<file path="config.mk">
export PLATFORM = ihp-sg13g2
export DESIGN_NAME = uart_tx_ctrl
export DESIGN_NICKNAME = d
export VERILOG_FILES = /design/src/rtl/uart_tx_ctrl.sv
export SDC_FILE = /design/constraint.sdc
export NUM_CORES = 1
export LEC_CHECK = 0
export BUFFER_PORTS_ARGS = -buffer_cell sg13g2_buf_2
export CAP_MARGIN = 15
export CORE_AREA = 30 30 93 96
export CTS_CLUSTER_DIAMETER = 40
export DETAILED_ROUTE_END_ITERATION = 7
export DIE_AREA = 0 0 123 126
export PLACE_DENSITY_LB_ADDON = 0.05
export RECOVER_POWER = 50
export SETUP_SLACK_MARGIN = 0.3
export SYNTH_ARGS = -nofsm -noshare
export SYNTH_HDL_FRONTEND = slang
export SYNTH_SLANG_ARGS = --single-unit
</file>
<file path="constraint.sdc">
create_clock -name i_clk -period 0.8 [get_ports i_clk]
set_clock_uncertainty 0.05 [all_clocks]
set_input_delay 0.04 -clock i_clk [delete_from_list [all_inputs] [get_ports i_clk]]
set_output_delay 0.04 -clock i_clk [all_outputs]
set_load 0.01 [all_outputs]
</file>
<file path="src/rtl/uart_tx_ctrl.sv">
// -----------------------------------------------------------------------------
// uart_tx_ctrl
// Frame controller for the UART transmit path. Accepts a parallel word through a
// valid/ready handshake, drives an external MSB-first Serializer (load + shift
// pulses) and frames the TX line as: start bit, DATA_WIDTH data bits LSB first,
// optional parity bit, one stop bit.
//
// Ports
//   i_clk         system clock, rising edge
//   i_rst         asynchronous reset, active low
//   i_data        parallel word to transmit
//   i_data_valid  word available; accepted when i_data_valid && o_ready
//   o_ready       idle, can accept a word
//   i_par_en      1 = insert parity bit (sampled at accept)
//   i_par_type    0 = even, 1 = odd (sampled at accept)
//   o_ser_data    bit-reversed captured word, to Serializer data input
//   o_ser_load    Serializer load enable (one cycle, last cycle of START)
//   o_ser_shift   Serializer shift enable (last cycle of each data bit but the last)
//   i_ser_bit     Serializer output (current MSB)
//   o_tx          UART TX line, idle high
//   o_busy        frame in progress
// -----------------------------------------------------------------------------
module uart_tx_ctrl #(
    parameter int DATA_WIDTH   = 8,
    parameter int CLKS_PER_BIT = 4
) (
    input  logic                  i_clk,
    input  logic                  i_rst,
    input  logic [DATA_WIDTH-1:0] i_data,
    input  logic                  i_data_valid,
    output logic                  o_ready,
    input  logic                  i_par_en,
    input  logic                  i_par_type,
    output logic [DATA_WIDTH-1:0] o_ser_data,
    output logic                  o_ser_load,
    output logic                  o_ser_shift,
    input  logic                  i_ser_bit,
    output logic                  o_tx,
    output logic                  o_busy
);

    localparam int BAUD_W = (CLKS_PER_BIT > 1) ? $clog2(CLKS_PER_BIT) : 1;
    localparam int BIT_W  = (DATA_WIDTH > 1) ? $clog2(DATA_WIDTH) : 1;

    typedef enum logic [2:0] {
        S_IDLE   = 3'd0,
        S_START  = 3'd1,
        S_DATA   = 3'd2,
        S_PARITY = 3'd3,
        S_STOP   = 3'd4
    } state_t;

    // Reverse bit order so the LSB of the word leaves the MSB-first Serializer first.
    function automatic logic [DATA_WIDTH-1:0] bit_reverse(input logic [DATA_WIDTH-1:0] d);
        logic [DATA_WIDTH-1:0] r;
        r = '0;
        for (int i = 0; i < DATA_WIDTH; i++) begin
            r[i] = d[DATA_WIDTH-1-i];
        end
        return r;
    endfunction

    // Even parity is the XOR reduction; odd parity is its inverse.
    function automatic logic parity_bit(input logic [DATA_WIDTH-1:0] d, input logic odd);
        return (^d) ^ odd;
    endfunction

    state_t                state_r;
    state_t                state_nx_s;
    logic [BAUD_W-1:0]     baud_cnt_r;
    logic [BIT_W-1:0]      bit_cnt_r;
    logic [DATA_WIDTH-1:0] ser_data_r;
    logic                  par_en_r;
    logic                  par_bit_r;   // already folds in the parity type sampled at accept
    logic                  baud_last_s;
    logic                  bit_last_s;

    assign baud_last_s = (baud_cnt_r == BAUD_W'(CLKS_PER_BIT - 1));
    assign bit_last_s  = (bit_cnt_r == BIT_W'(DATA_WIDTH - 1));

    // State register.
    always_ff @(posedge i_clk or negedge i_rst) begin
        if (!i_rst) begin
            state_r <= S_IDLE;
        end else begin
            state_r <= state_nx_s;
        end
    end

    // Next-state logic: every non-idle state lasts one full baud period.
    always_comb begin
        state_nx_s = state_r;
        case (state_r)
            S_IDLE: begin
                if (i_data_valid) state_nx_s = S_START;
                else              state_nx_s = S_IDLE;
            end
            S_START: begin
                if (baud_last_s) state_nx_s = S_DATA;
                else             state_nx_s = S_START;
            end
            S_DATA: begin
                if (baud_last_s && bit_last_s) state_nx_s = par_en_r ? S_PARITY : S_STOP;
                else                           state_nx_s = S_DATA;
            end
            S_PARITY: begin
                if (baud_last_s) state_nx_s = S_STOP;
                else             state_nx_s = S_PARITY;
            end
            S_STOP: begin
                if (baud_last_s) state_nx_s = S_IDLE;
                else             state_nx_s = S_STOP;
            end
            default: state_nx_s = S_IDLE;
        endcase
    end

    // Baud counter: runs in non-idle states, cleared on every state change.
    always_ff @(posedge i_clk or negedge i_rst) begin
        if (!i_rst) begin
            baud_cnt_r <= '0;
        end else if ((state_nx_s != state_r) || (state_r == S_IDLE)) begin
            baud_cnt_r <= '0;
        end else begin
            baud_cnt_r <= baud_cnt_r + BAUD_W'(1);
        end
    end

    // Data bit counter: advances at the end of each data bit period.
    always_ff @(posedge i_clk or negedge i_rst) begin
        if (!i_rst) begin
            bit_cnt_r <= '0;
        end else if ((state_r == S_DATA) && baud_last_s) begin
            bit_cnt_r <= bit_last_s ? '0 : (bit_cnt_r + BIT_W'(1));
        end else if (state_r != S_DATA) begin
            bit_cnt_r <= '0;
        end else begin
            bit_cnt_r <= bit_cnt_r;
        end
    end

    // Capture word and parity settings on the accept edge; held for the whole frame.
    always_ff @(posedge i_clk or negedge i_rst) begin
        if (!i_rst) begin
            ser_data_r <= '0;
            par_en_r   <= 1'b0;
            par_bit_r  <= 1'b0;
        end else if ((state_r == S_IDLE) && i_data_valid) begin
            ser_data_r <= bit_reverse(i_data);
            par_en_r   <= i_par_en;
            par_bit_r  <= parity_bit(i_data, i_par_type);
        end else begin
            ser_data_r <= ser_data_r;
            par_en_r   <= par_en_r;
            par_bit_r  <= par_bit_r;
        end
    end

    // Output decode from registered state only, so reset takes the line high at once.
    always_comb begin
        o_ready     = (state_r == S_IDLE);
        o_busy      = (state_r != S_IDLE);
        o_ser_load  = (state_r == S_START) && baud_last_s;
        o_ser_shift = (state_r == S_DATA) && baud_last_s && !bit_last_s;
        o_tx        = 1'b1;
        case (state_r)
            S_IDLE:   o_tx = 1'b1;
            S_START:  o_tx = 1'b0;
            S_DATA:   o_tx = i_ser_bit;
            S_PARITY: o_tx = par_bit_r;
            S_STOP:   o_tx = 1'b1;
            default:  o_tx = 1'b1;
        endcase
    end

    assign o_ser_data = ser_data_r;

endmodule

</file>
==> results_dict.tcl, run 1 <==
set metrics [dict create \
    antenna_found_initial 0 \
    syn-mean-instance-area_um2 20.4 \
    area_growth_pct 42.2 \
    grt_pass1_vias 754 \
    place.gp.congestion 0.507 \
    start_kind "flop" \
    failed_checks "hold timing, setup timing" \
    grt_max_degree 8 \
    period_needed_ps 895 \
    die_y_um 126 \
    syn_area_mm2 0.00161 \
    yosys-top-cells-area "dfrbpq_1 55%, xnor2_1 8.1%, mux2_1 7.9%, xor2_1 3.6%, buf_8 2.9%" \
    grt_usage_pct 3.11 \
    grt-ovfl-total 0 \
    insertion_delay_ps 200 \
    placed_cell_area_mm2 0.00196 \
    fin_crit_sh_pct 112 \
    htreeDepth 2 \
    route.detailed.drc 0 \
    ys_warn_count 1 \
    taps 0 \
    rows 17 \
    cts-root-buf "buf_2" \
    worstMarginPinSlew_ps 214 \
    via_per_inst 5.04 \
    die_area_mm2 0.0155 \
    pre_cts_slack_ps -22.6 \
    synth_cell_type_count 23 \
    core_area_mm2 0.00401 \
    maxSlewHeadroom_pct 91.5 \
    cts_tree "done" \
    fmax_mhz 1120 \
    required_ps 710 \
    leakagePower_nw 122 \
    utilization_pct 57.3 \
    fp.dieW_um 123 \
    peakVddDrop_mv 5.40 \
    seq_area_frac_synth_pct 54.6 \
    drive_above_1_share_pct 47.1 \
    fin_cells 138 \
    vias 695 \
    holdWs_ps -13.8 \
    hold_viol_final 8 \
    synth_nets 93 \
    critPathCaptureType "primary output" \
    synth_top_area_share_pct 54.6 \
    p_per_area_mw_per_mm2 1610 \
    nNetsFinal 152 \
    numPortBuffers 26 \
    ys_ff_latch 18 \
    initial_utilization_pct 40.3 \
    design_area_mm2 0.00230 \
    n_fill_cell 230 \
    setup_ws_ps -94.9 \
    ioPinCount 27 \
    cts_buffers 5 \
    clockBufferDepth 2 \
    wl_per_cell_um 24.6 \
    diodes 0 \
    ant_nets 0 \
    finalPower_w 0.00369 \
    dp_hpwl_um 2630 \
    grt_pass1_wl_um 4990 \
    drt-total-wl_um 3400 \
    drv_slew 0 \
    cp_data_arrival_time_ps 800 \
    dp.cells 118 \
    cts_sinks 18 \
    outcome "finished with violations" \
    drv_fanout 0 \
    drtIter0Drc 24 \
    maxCapViolCount 0 \
    rsz0062_at_grt "true" \
    path_max_fanout 4 \
    synthCells 79 \
    yosysTopAreaCell "dfrbpq_1" \
    drtPass1Iterations 4 \
    setup_viol 18 \
    min_path_type "primary input to flop" \
    critPathKind "flop to primary output" \
    path_clk_slew_ps 60 \
]
[layout by cell type, fill, tap and decap left out]
cell type	synthesis	final
buf_4	0	3
dfrbpq_1	18	10
nor2b_1	3	1
nand3_1	4	4
nor2_1	6	3
nand2_1	5	2
and2_2	0	1
and2_1	2	1
buf_2	0	29
nor2_2	0	3
dfrbpq_2	0	8
inv_1	2	4
nor2b_2	0	2
nand4_1	1	1
o21ai_1	4	4
mux2_1	7	7
buf_1	1	18
nand2_2	1	4
a21oi_1	1	1
buf_8	2	10
nor3_2	1	2
mux2_2	2	2
nand2b_1	1	1
xor2_1	4	4
nand3b_1	2	2
xnor2_1	9	9
or2_2	1	1
and3_1	1	1
[final cells by class]
| cell class | instances | area [µm²] | share of cell area [%] |
|---|---|---|---|
| clock buffer | 5 | 45.4 | 1.97 |
| clock inverter | 2 | 10.9 | 0.474 |
| inverter | 2 | 10.9 | 0.474 |
| multi-input combinational | 56 | 706 | 30.7 |
| sequential | 18 | 896 | 39.0 |
| timing repair buffer | 55 | 628 | 27.3 |
[critical path, cell delays in order, from the launching register on]
cell      delay, ps
dfrbpq_2        230
nor2b_2         110
o21ai_1          50
or2_2           140
buf_8            80
[per-layer routing]
layer / global-route usage, % / wire length (µm) / share of wire (%) / vias to the layer above
Metal2: 8.07 / 2010 / 59 / 296
Metal4: 0 / 2 / 0.059 / 0
Metal5: 0 / 0 / 0 / -
Metal3: 4.80 / 1380 / 41 / 2
Metal1: - / - / - / 397
[repair_timing]
item	in CTS	in global routing
pin swaps	8	5
resized for setup	12	15
hold endpoints to repair	8	13
endpoints found under the setup margin	31	31
setup buffers	10	3
[path summary, 6_finish.rpt]
path / start / end / slack, ps / cells after the start
worst min-delay path: i_data[2] / o_ser_data[5] / -10 / 2
worst max register to register: state_r[1] / baud_cnt_r[0] / -30 / 5
worst max-delay path: state_r[1] / o_tx / -90 / 4
worst min register to register: par_bit_r / par_bit_r / 240 / 2
max in group asynchronous: i_rst / baud_cnt_r[1] / 340 / 2
min in group asynchronous: i_rst / o_ser_data[2] / 70 / 1
[metrics by stage]
stage	hold WS, ps	TNS [ps]
finish	-13.8	-625
global route	-45.5	-1660
CTS	-20.8	-725
detailed placement	196	-87.6
global placement	196	-42.7
floorplan	87.0	-666
[flip-flops by register name, indices dropped and copies added, names as in the netlist]
signal and cells:
o_ser_data 8, bit_cnt_r 3, baud_cnt_r 2, par_bit_r 1, par_en_r 1, state_r 3
[synthesized netlist by cell type]
library cell / instances
a21oi_1: 1
and2_1: 2
and3_1: 1
buf_1: 1
buf_8: 2
dfrbpq_1: 18
inv_1: 2
mux2_1: 7
mux2_2: 2
nand2_1: 5
nand2_2: 1
nand2b_1: 1
nand3_1: 4
nand3b_1: 2
nand4_1: 1
nor2_1: 6
nor2b_1: 3
nor3_1: 1
nor3_2: 1
o21ai_1: 4
or2_2: 1
xnor2_1: 9
xor2_1: 4
[power by group]
group / switching [W] / internal (W)
Clock: 0.000217 / 0.000132
Combinational: 0.000550 / 0.000991
Sequential: 0.000131 / 0.00167
Total: 0.000899 / 0.00279
[logic make-up after synthesis]
logic type                after synthesis  synth area share (%)
buffers and inverters                   5                  4.04
muxes                                   9                  10.3
DFF                                    18                  54.6
xor gates and xnor gates               13                  11.7
AOI/OAI and AO/OA                       5                  2.81
and+or+nand+nor                        29                  16.5
No activity file was read; power rests on OpenSTA's default activity.
==> run 2: changes to the inputs <==
Settings changed: BUFFER_PORTS_ARGS -buffer_cell sg13g2_buf_2 to -buffer_cell sg13g2_buf_4.
==> results_dict.tcl, run 2 (synthesis gave the netlist of run 1 again) <==
set metrics [dict create \
    drtIter0Drc 27 \
    drt-total-wl_um 3340 \
    metal3_length_um 1340 \
    insertion_delay_ps 190 \
    path_cells "buf_8 > nor3_2 > buf_2 > inv_1 > buf_4" \
    slowest_stage "dfrbpq_2" \
    cts_tree "done" \
    die_area_mm2 0.0155 \
    cts_sinks 18 \
    antenna_found_initial 0 \
    critPathCaptureType "primary output" \
    min_path_type "primary input to flop" \
    critPathKind "flop to primary output" \
    rows 17 \
    holdWs_ps -9.41 \
    cp-startpoint "state_r[1]" \
    finalPower_w 0.00382 \
    ioPinCount 27 \
    wl_metal2_um 1950 \
    required_ps 710 \
    dp_hpwl_um 2570 \
    via_per_inst 4.85 \
    peakVddDrop_mv 18.1 \
    taps 0 \
    critPathBufInv 4 \
    tns_ps -1170 \
    rr_worst_depth 5 \
    vias 699 \
    reg2reg_from "state_r[1]" \
    grt_usage_pct 3.08 \
    drv_fanout 0 \
    failed_checks "hold timing, setup timing" \
    setup_ws_ps -91.4 \
    dp.cells 119 \
    drtPass1Iterations 4 \
    largest_reg_flops 8 \
    dr.max_layer_used "Metal4" \
    place.gp.congestion 0.500 \
    fp.dieW_um 123 \
    leakagePower_nw 116 \
    start_kind "flop" \
    design_area_mm2 0.00246 \
    maxCapViolCount 0 \
    numPortBuffers 26 \
    die_y_um 126 \
    pre_cts_slack_ps -1.49 \
    metal4_length_um 50 \
    nNetsFinal 158 \
    grt-ovfl-total 0 \
    placed_cell_area_mm2 0.00211 \
    crit_end "o_busy" \
    wl_per_cell_um 23.2 \
    path_clk_slew_ps 60 \
    final_cell_mix "23 x buf_1, 20 x buf_4, 14 x dfrbpq_2" \
    grt_max_degree 8 \
    drv_slew 0 \
    setup_viol 19 \
    drive_above_1_share_pct 49.3 \
    rsz0062_at_grt "true" \
    ant_nets 0 \
    outcome "finished with violations" \
    r2r_end "o_ser_data[0]" \
    htreeDepth 2 \
    crit_family "buffers and inverters" \
    path_depth 5 \
    core_area_mm2 0.00401 \
    diodes 0 \
    fin_crit_sh_pct 111 \
    fin_cells 144 \
    cts-root-buf "buf_2" \
    slowest_delay_ps 210 \
    mostFrequentLayoutCell "buf_1" \
    worstMarginPinSlew_ps 201 \
    grt_pass1_vias 758 \
    cp_data_arrival_time_ps 800 \
    route.detailed.drc 0 \
    r2r_setup_slack_ps -80 \
    initial_utilization_pct 40.3 \
    area_growth_pct 52.2 \
    hold_viol_final 7 \
    path_max_fanout 3 \
    period_needed_ps 891 \
    maxSlewHeadroom_pct 92.0 \
    p_per_area_mw_per_mm2 1550 \
    clockBufferDepth 2 \
    cts_buffers 5 \
    grt_pass1_wl_um 5050 \
    fmax_mhz 1120 \
]
-- run 2: how the worst min path moves through the flow --
stage	start	endpoint	slack, ps	depth (start not counted)
after global routing	i_data[3]	o_ser_data[4]	-30	2
after detailed placement	i_data[4]	o_ser_data[3]	190	2
after CTS	i_data[3]	o_ser_data[4]	-20	2
after global placement	i_data[7]	o_ser_data[0]	190	2
after floorplan	i_rst	baud_cnt_r[1]	90	0
final	i_data[2]	o_ser_data[5]	-9	2
-- run 2: final cells by class --
| class | instances | area (µm²) |
|---|---|---|
| clock buffers | 5 | 45.4 |
| repair buffers | 61 | 780 |
| clock inverters | 2 | 10.9 |
| multi-input cells | 56 | 704 |
| fillers | 218 | 1550 |
| inverters | 2 | 10.9 |
| flip-flops and latches | 18 | 907 |
-- run 2: power breakdown --
part	switching, W	internal [W]
sequential	0.000157	0.00170
clock	0.000206	0.000132
combinational	0.000540	0.00108
-- run 2: what timing repair did --
item / 4_1_cts / 5_1_grt
setup buffers: 12 / 6
cloned: 0 / 0
endpoints found under the setup margin: 31 / 31
pin swaps: 5 / 10
resized for setup: 23 / 12
endpoints found under the hold margin: 13 / 14
-- run 2: stage by stage --
stage / hold WS [ps] / util (%)
floorplan: 87.0 / -
global placement: 191 / 52.7
detailed placement: 191 / 52.7
CTS: -18.0 / 58.7
global route: -31.8 / 61.3
finish: -9.41 / 61.3
-- run 2: layer usage --
metal / vias up / track usage [%]
Metal5: - / 0
Metal4: 0 / 0
Metal3: 13 / 4.71
Metal2: 281 / 8.04
Metal1: 405 / -
==> run 3: changes to the inputs <==
==> constraint.sdc (replaced) <==
create_clock -name i_clk -period 0.85 [get_ports i_clk]
set_clock_uncertainty 0.05 [all_clocks]
set_input_delay 0.0425 -clock i_clk [delete_from_list [all_inputs] [get_ports i_clk]]
set_output_delay 0.0425 -clock i_clk [all_outputs]
set_load 0.05 [all_outputs]
==> results_dict.tcl, run 3 (synthesis gave the netlist of run 1 again) <==
set metrics [dict create \
    drv_fanout 0 \
    outcome "finished with violations" \
    final_cell_mix "20 x buf_1, 19 x buf_8, 13 x buf_4" \
    slowest_stage "dfrbpq_2" \
    wl_per_cell_um 24.4 \
    cts-root-buf "buf_2" \
    drt-total-wl_um 3540 \
    maxSlewHeadroom_pct 91.1 \
    ioPinCount 27 \
    hold_viol_final 0 \
    r2r_setup_slack_ps -90 \
    path_clk_slew_ps 50 \
    cts_tree "done" \
    taps 0 \
    rr_worst_depth 7 \
    r2r_end "baud_cnt_r[0]" \
    slowest_delay_ps 200 \
    drtPass1Iterations 4 \
    die_area_mm2 0.0155 \
    fp.dieW_um 123 \
    failed_checks "setup timing" \
    crit_path_frequent_cell "buf_8" \
    seq_area_um2 904 \
    utilization_pct 64.2 \
    core_area_mm2 0.00401 \
    fmax_mhz 1060 \
    period_needed_ps 942 \
    maxCapViolCount 0 \
    min_to "o_ser_data[6]" \
    required_ps 870 \
    peakVddDrop_mv 10.6 \
    grt_pass1_wl_um 5360 \
    drive_above_1_share_pct 45.5 \
    drtIter0Drc 28 \
    grt-ovfl-total 0 \
    grt_max_degree 9 \
    antenna_found_initial 0 \
    cts_sinks 18 \
    path_cells "buf_8 > buf_1 > buf_8 > buf_8 > nor2_2 > xnor2_1 > nor2b_1" \
    leakagePower_nw 116 \
    via_per_inst 5.03 \
    grt_pass1_vias 809 \
    nNetsFinal 159 \
    min_path_cells 2 \
    vias 729 \
    hold_start "i_data[1]" \
    insertion_delay_ps 190 \
    min_path_type "primary input to flop" \
    multi_input_area_um2 691 \
    numPortBuffers 26 \
    initial_utilization_pct 40.3 \
    tns_ps -619 \
    die_y_um 126 \
    ant_nets 0 \
    dp.cells 114 \
    start_kind "flop" \
    worstMarginPinSlew_ps 224 \
    place.gp.congestion 0.509 \
    fin_cells 145 \
    clockBufferDepth 2 \
    dp_hpwl_um 2600 \
    rsz0062_at_grt "true" \
    largest_reg_flops 8 \
    reg2reg_from "state_r[1]" \
    area_growth_pct 59.3 \
    n_fill_cell 200 \
    mostFrequentLayoutCell "buf_1" \
    setup_ws_ps -92.4 \
    diodes 0 \
    setup_viol 17 \
    path_max_fanout 5 \
    grt_usage_pct 3.25 \
    critPathCaptureType "flop" \
    pre_cts_slack_ps 33.1 \
    cp_data_arrival_time_ps 960 \
    cts_buffers 5 \
    fin_crit_sh_pct 111 \
    p_per_area_mw_per_mm2 1600 \
    rows 17 \
    critPathKind "flop to flop" \
    route.detailed.drc 0 \
    htreeDepth 2 \
    drv_slew 0 \
]
==> run 3: repair_timing <==
action | in CTS | in global routing
pin swaps | 13 | 7
endpoints found under the setup margin | 31 | 31
hold endpoints to repair | 7 | 13
setup buffers | 11 | 8
gates resized for setup | 33 | 4
hold buffers | 1 | 4
==> run 3: worst max-delay path by stage <==
stage | startpoint | endpoint | cells past startpoint
after detailed placement | baud_cnt_r[0] | bit_cnt_r[2] | 4
final | state_r[1] | baud_cnt_r[0] | 7
after floorplan | state_r[2] | o_ser_data[0] | 5
after global placement | bit_cnt_r[1] | state_r[1] | 5
after global routing | state_r[1] | o_tx | 5
after CTS | state_r[1] | o_tx | 5
==> run 3: metal layers <==
metal	routed length, µm	up-vias	share of wire, %	GRT usage, %
Metal1	-	411	-	-
Metal2	2090	310	59	8.43
Metal4	59	0	1.7	0
Metal5	0	-	0	0
Metal3	1390	8	39	5.02
==> run 3: report_power, final <==
group / switching [W] / internal [W]
Combinational: 0.000903 / 0.00117
Sequential: 0.000141 / 0.00159
Clock: 0.000186 / 0.000124
Total: 0.00123 / 0.00288
==> run 3: stage by stage <==
| stage | total power (W) | hold WS, ps | cell area, µm² |
|---|---|---|---|
| after global placement | 0.00321 | 192 | 2080 |
| after floorplan | 0.00269 | 89.5 | 1650 |
| final | 0.00411 | 5.77 | 2570 |
| after CTS | 0.00402 | -9.47 | 2430 |
| after global routing | 0.00429 | -9.76 | 2570 |
| after detailed placement | 0.00321 | 194 | 2080 |
==> run 3: critical path, delay by kind of cell (launching register included) <==
kind	cells	cell delay, ps
simple gates	2	170
flops	1	200
xor+xnor	1	110
buf+inv	4	310
==> run 3: layout make-up <==
type / count / area share [%]
timing repair buffer: 62 / 35.3
clock inverter: 2 / 0.423
sequential: 18 / 35.1
inverter: 2 / 0.494
multi-input combinational: 56 / 26.9
clock buffer: 5 / 1.76
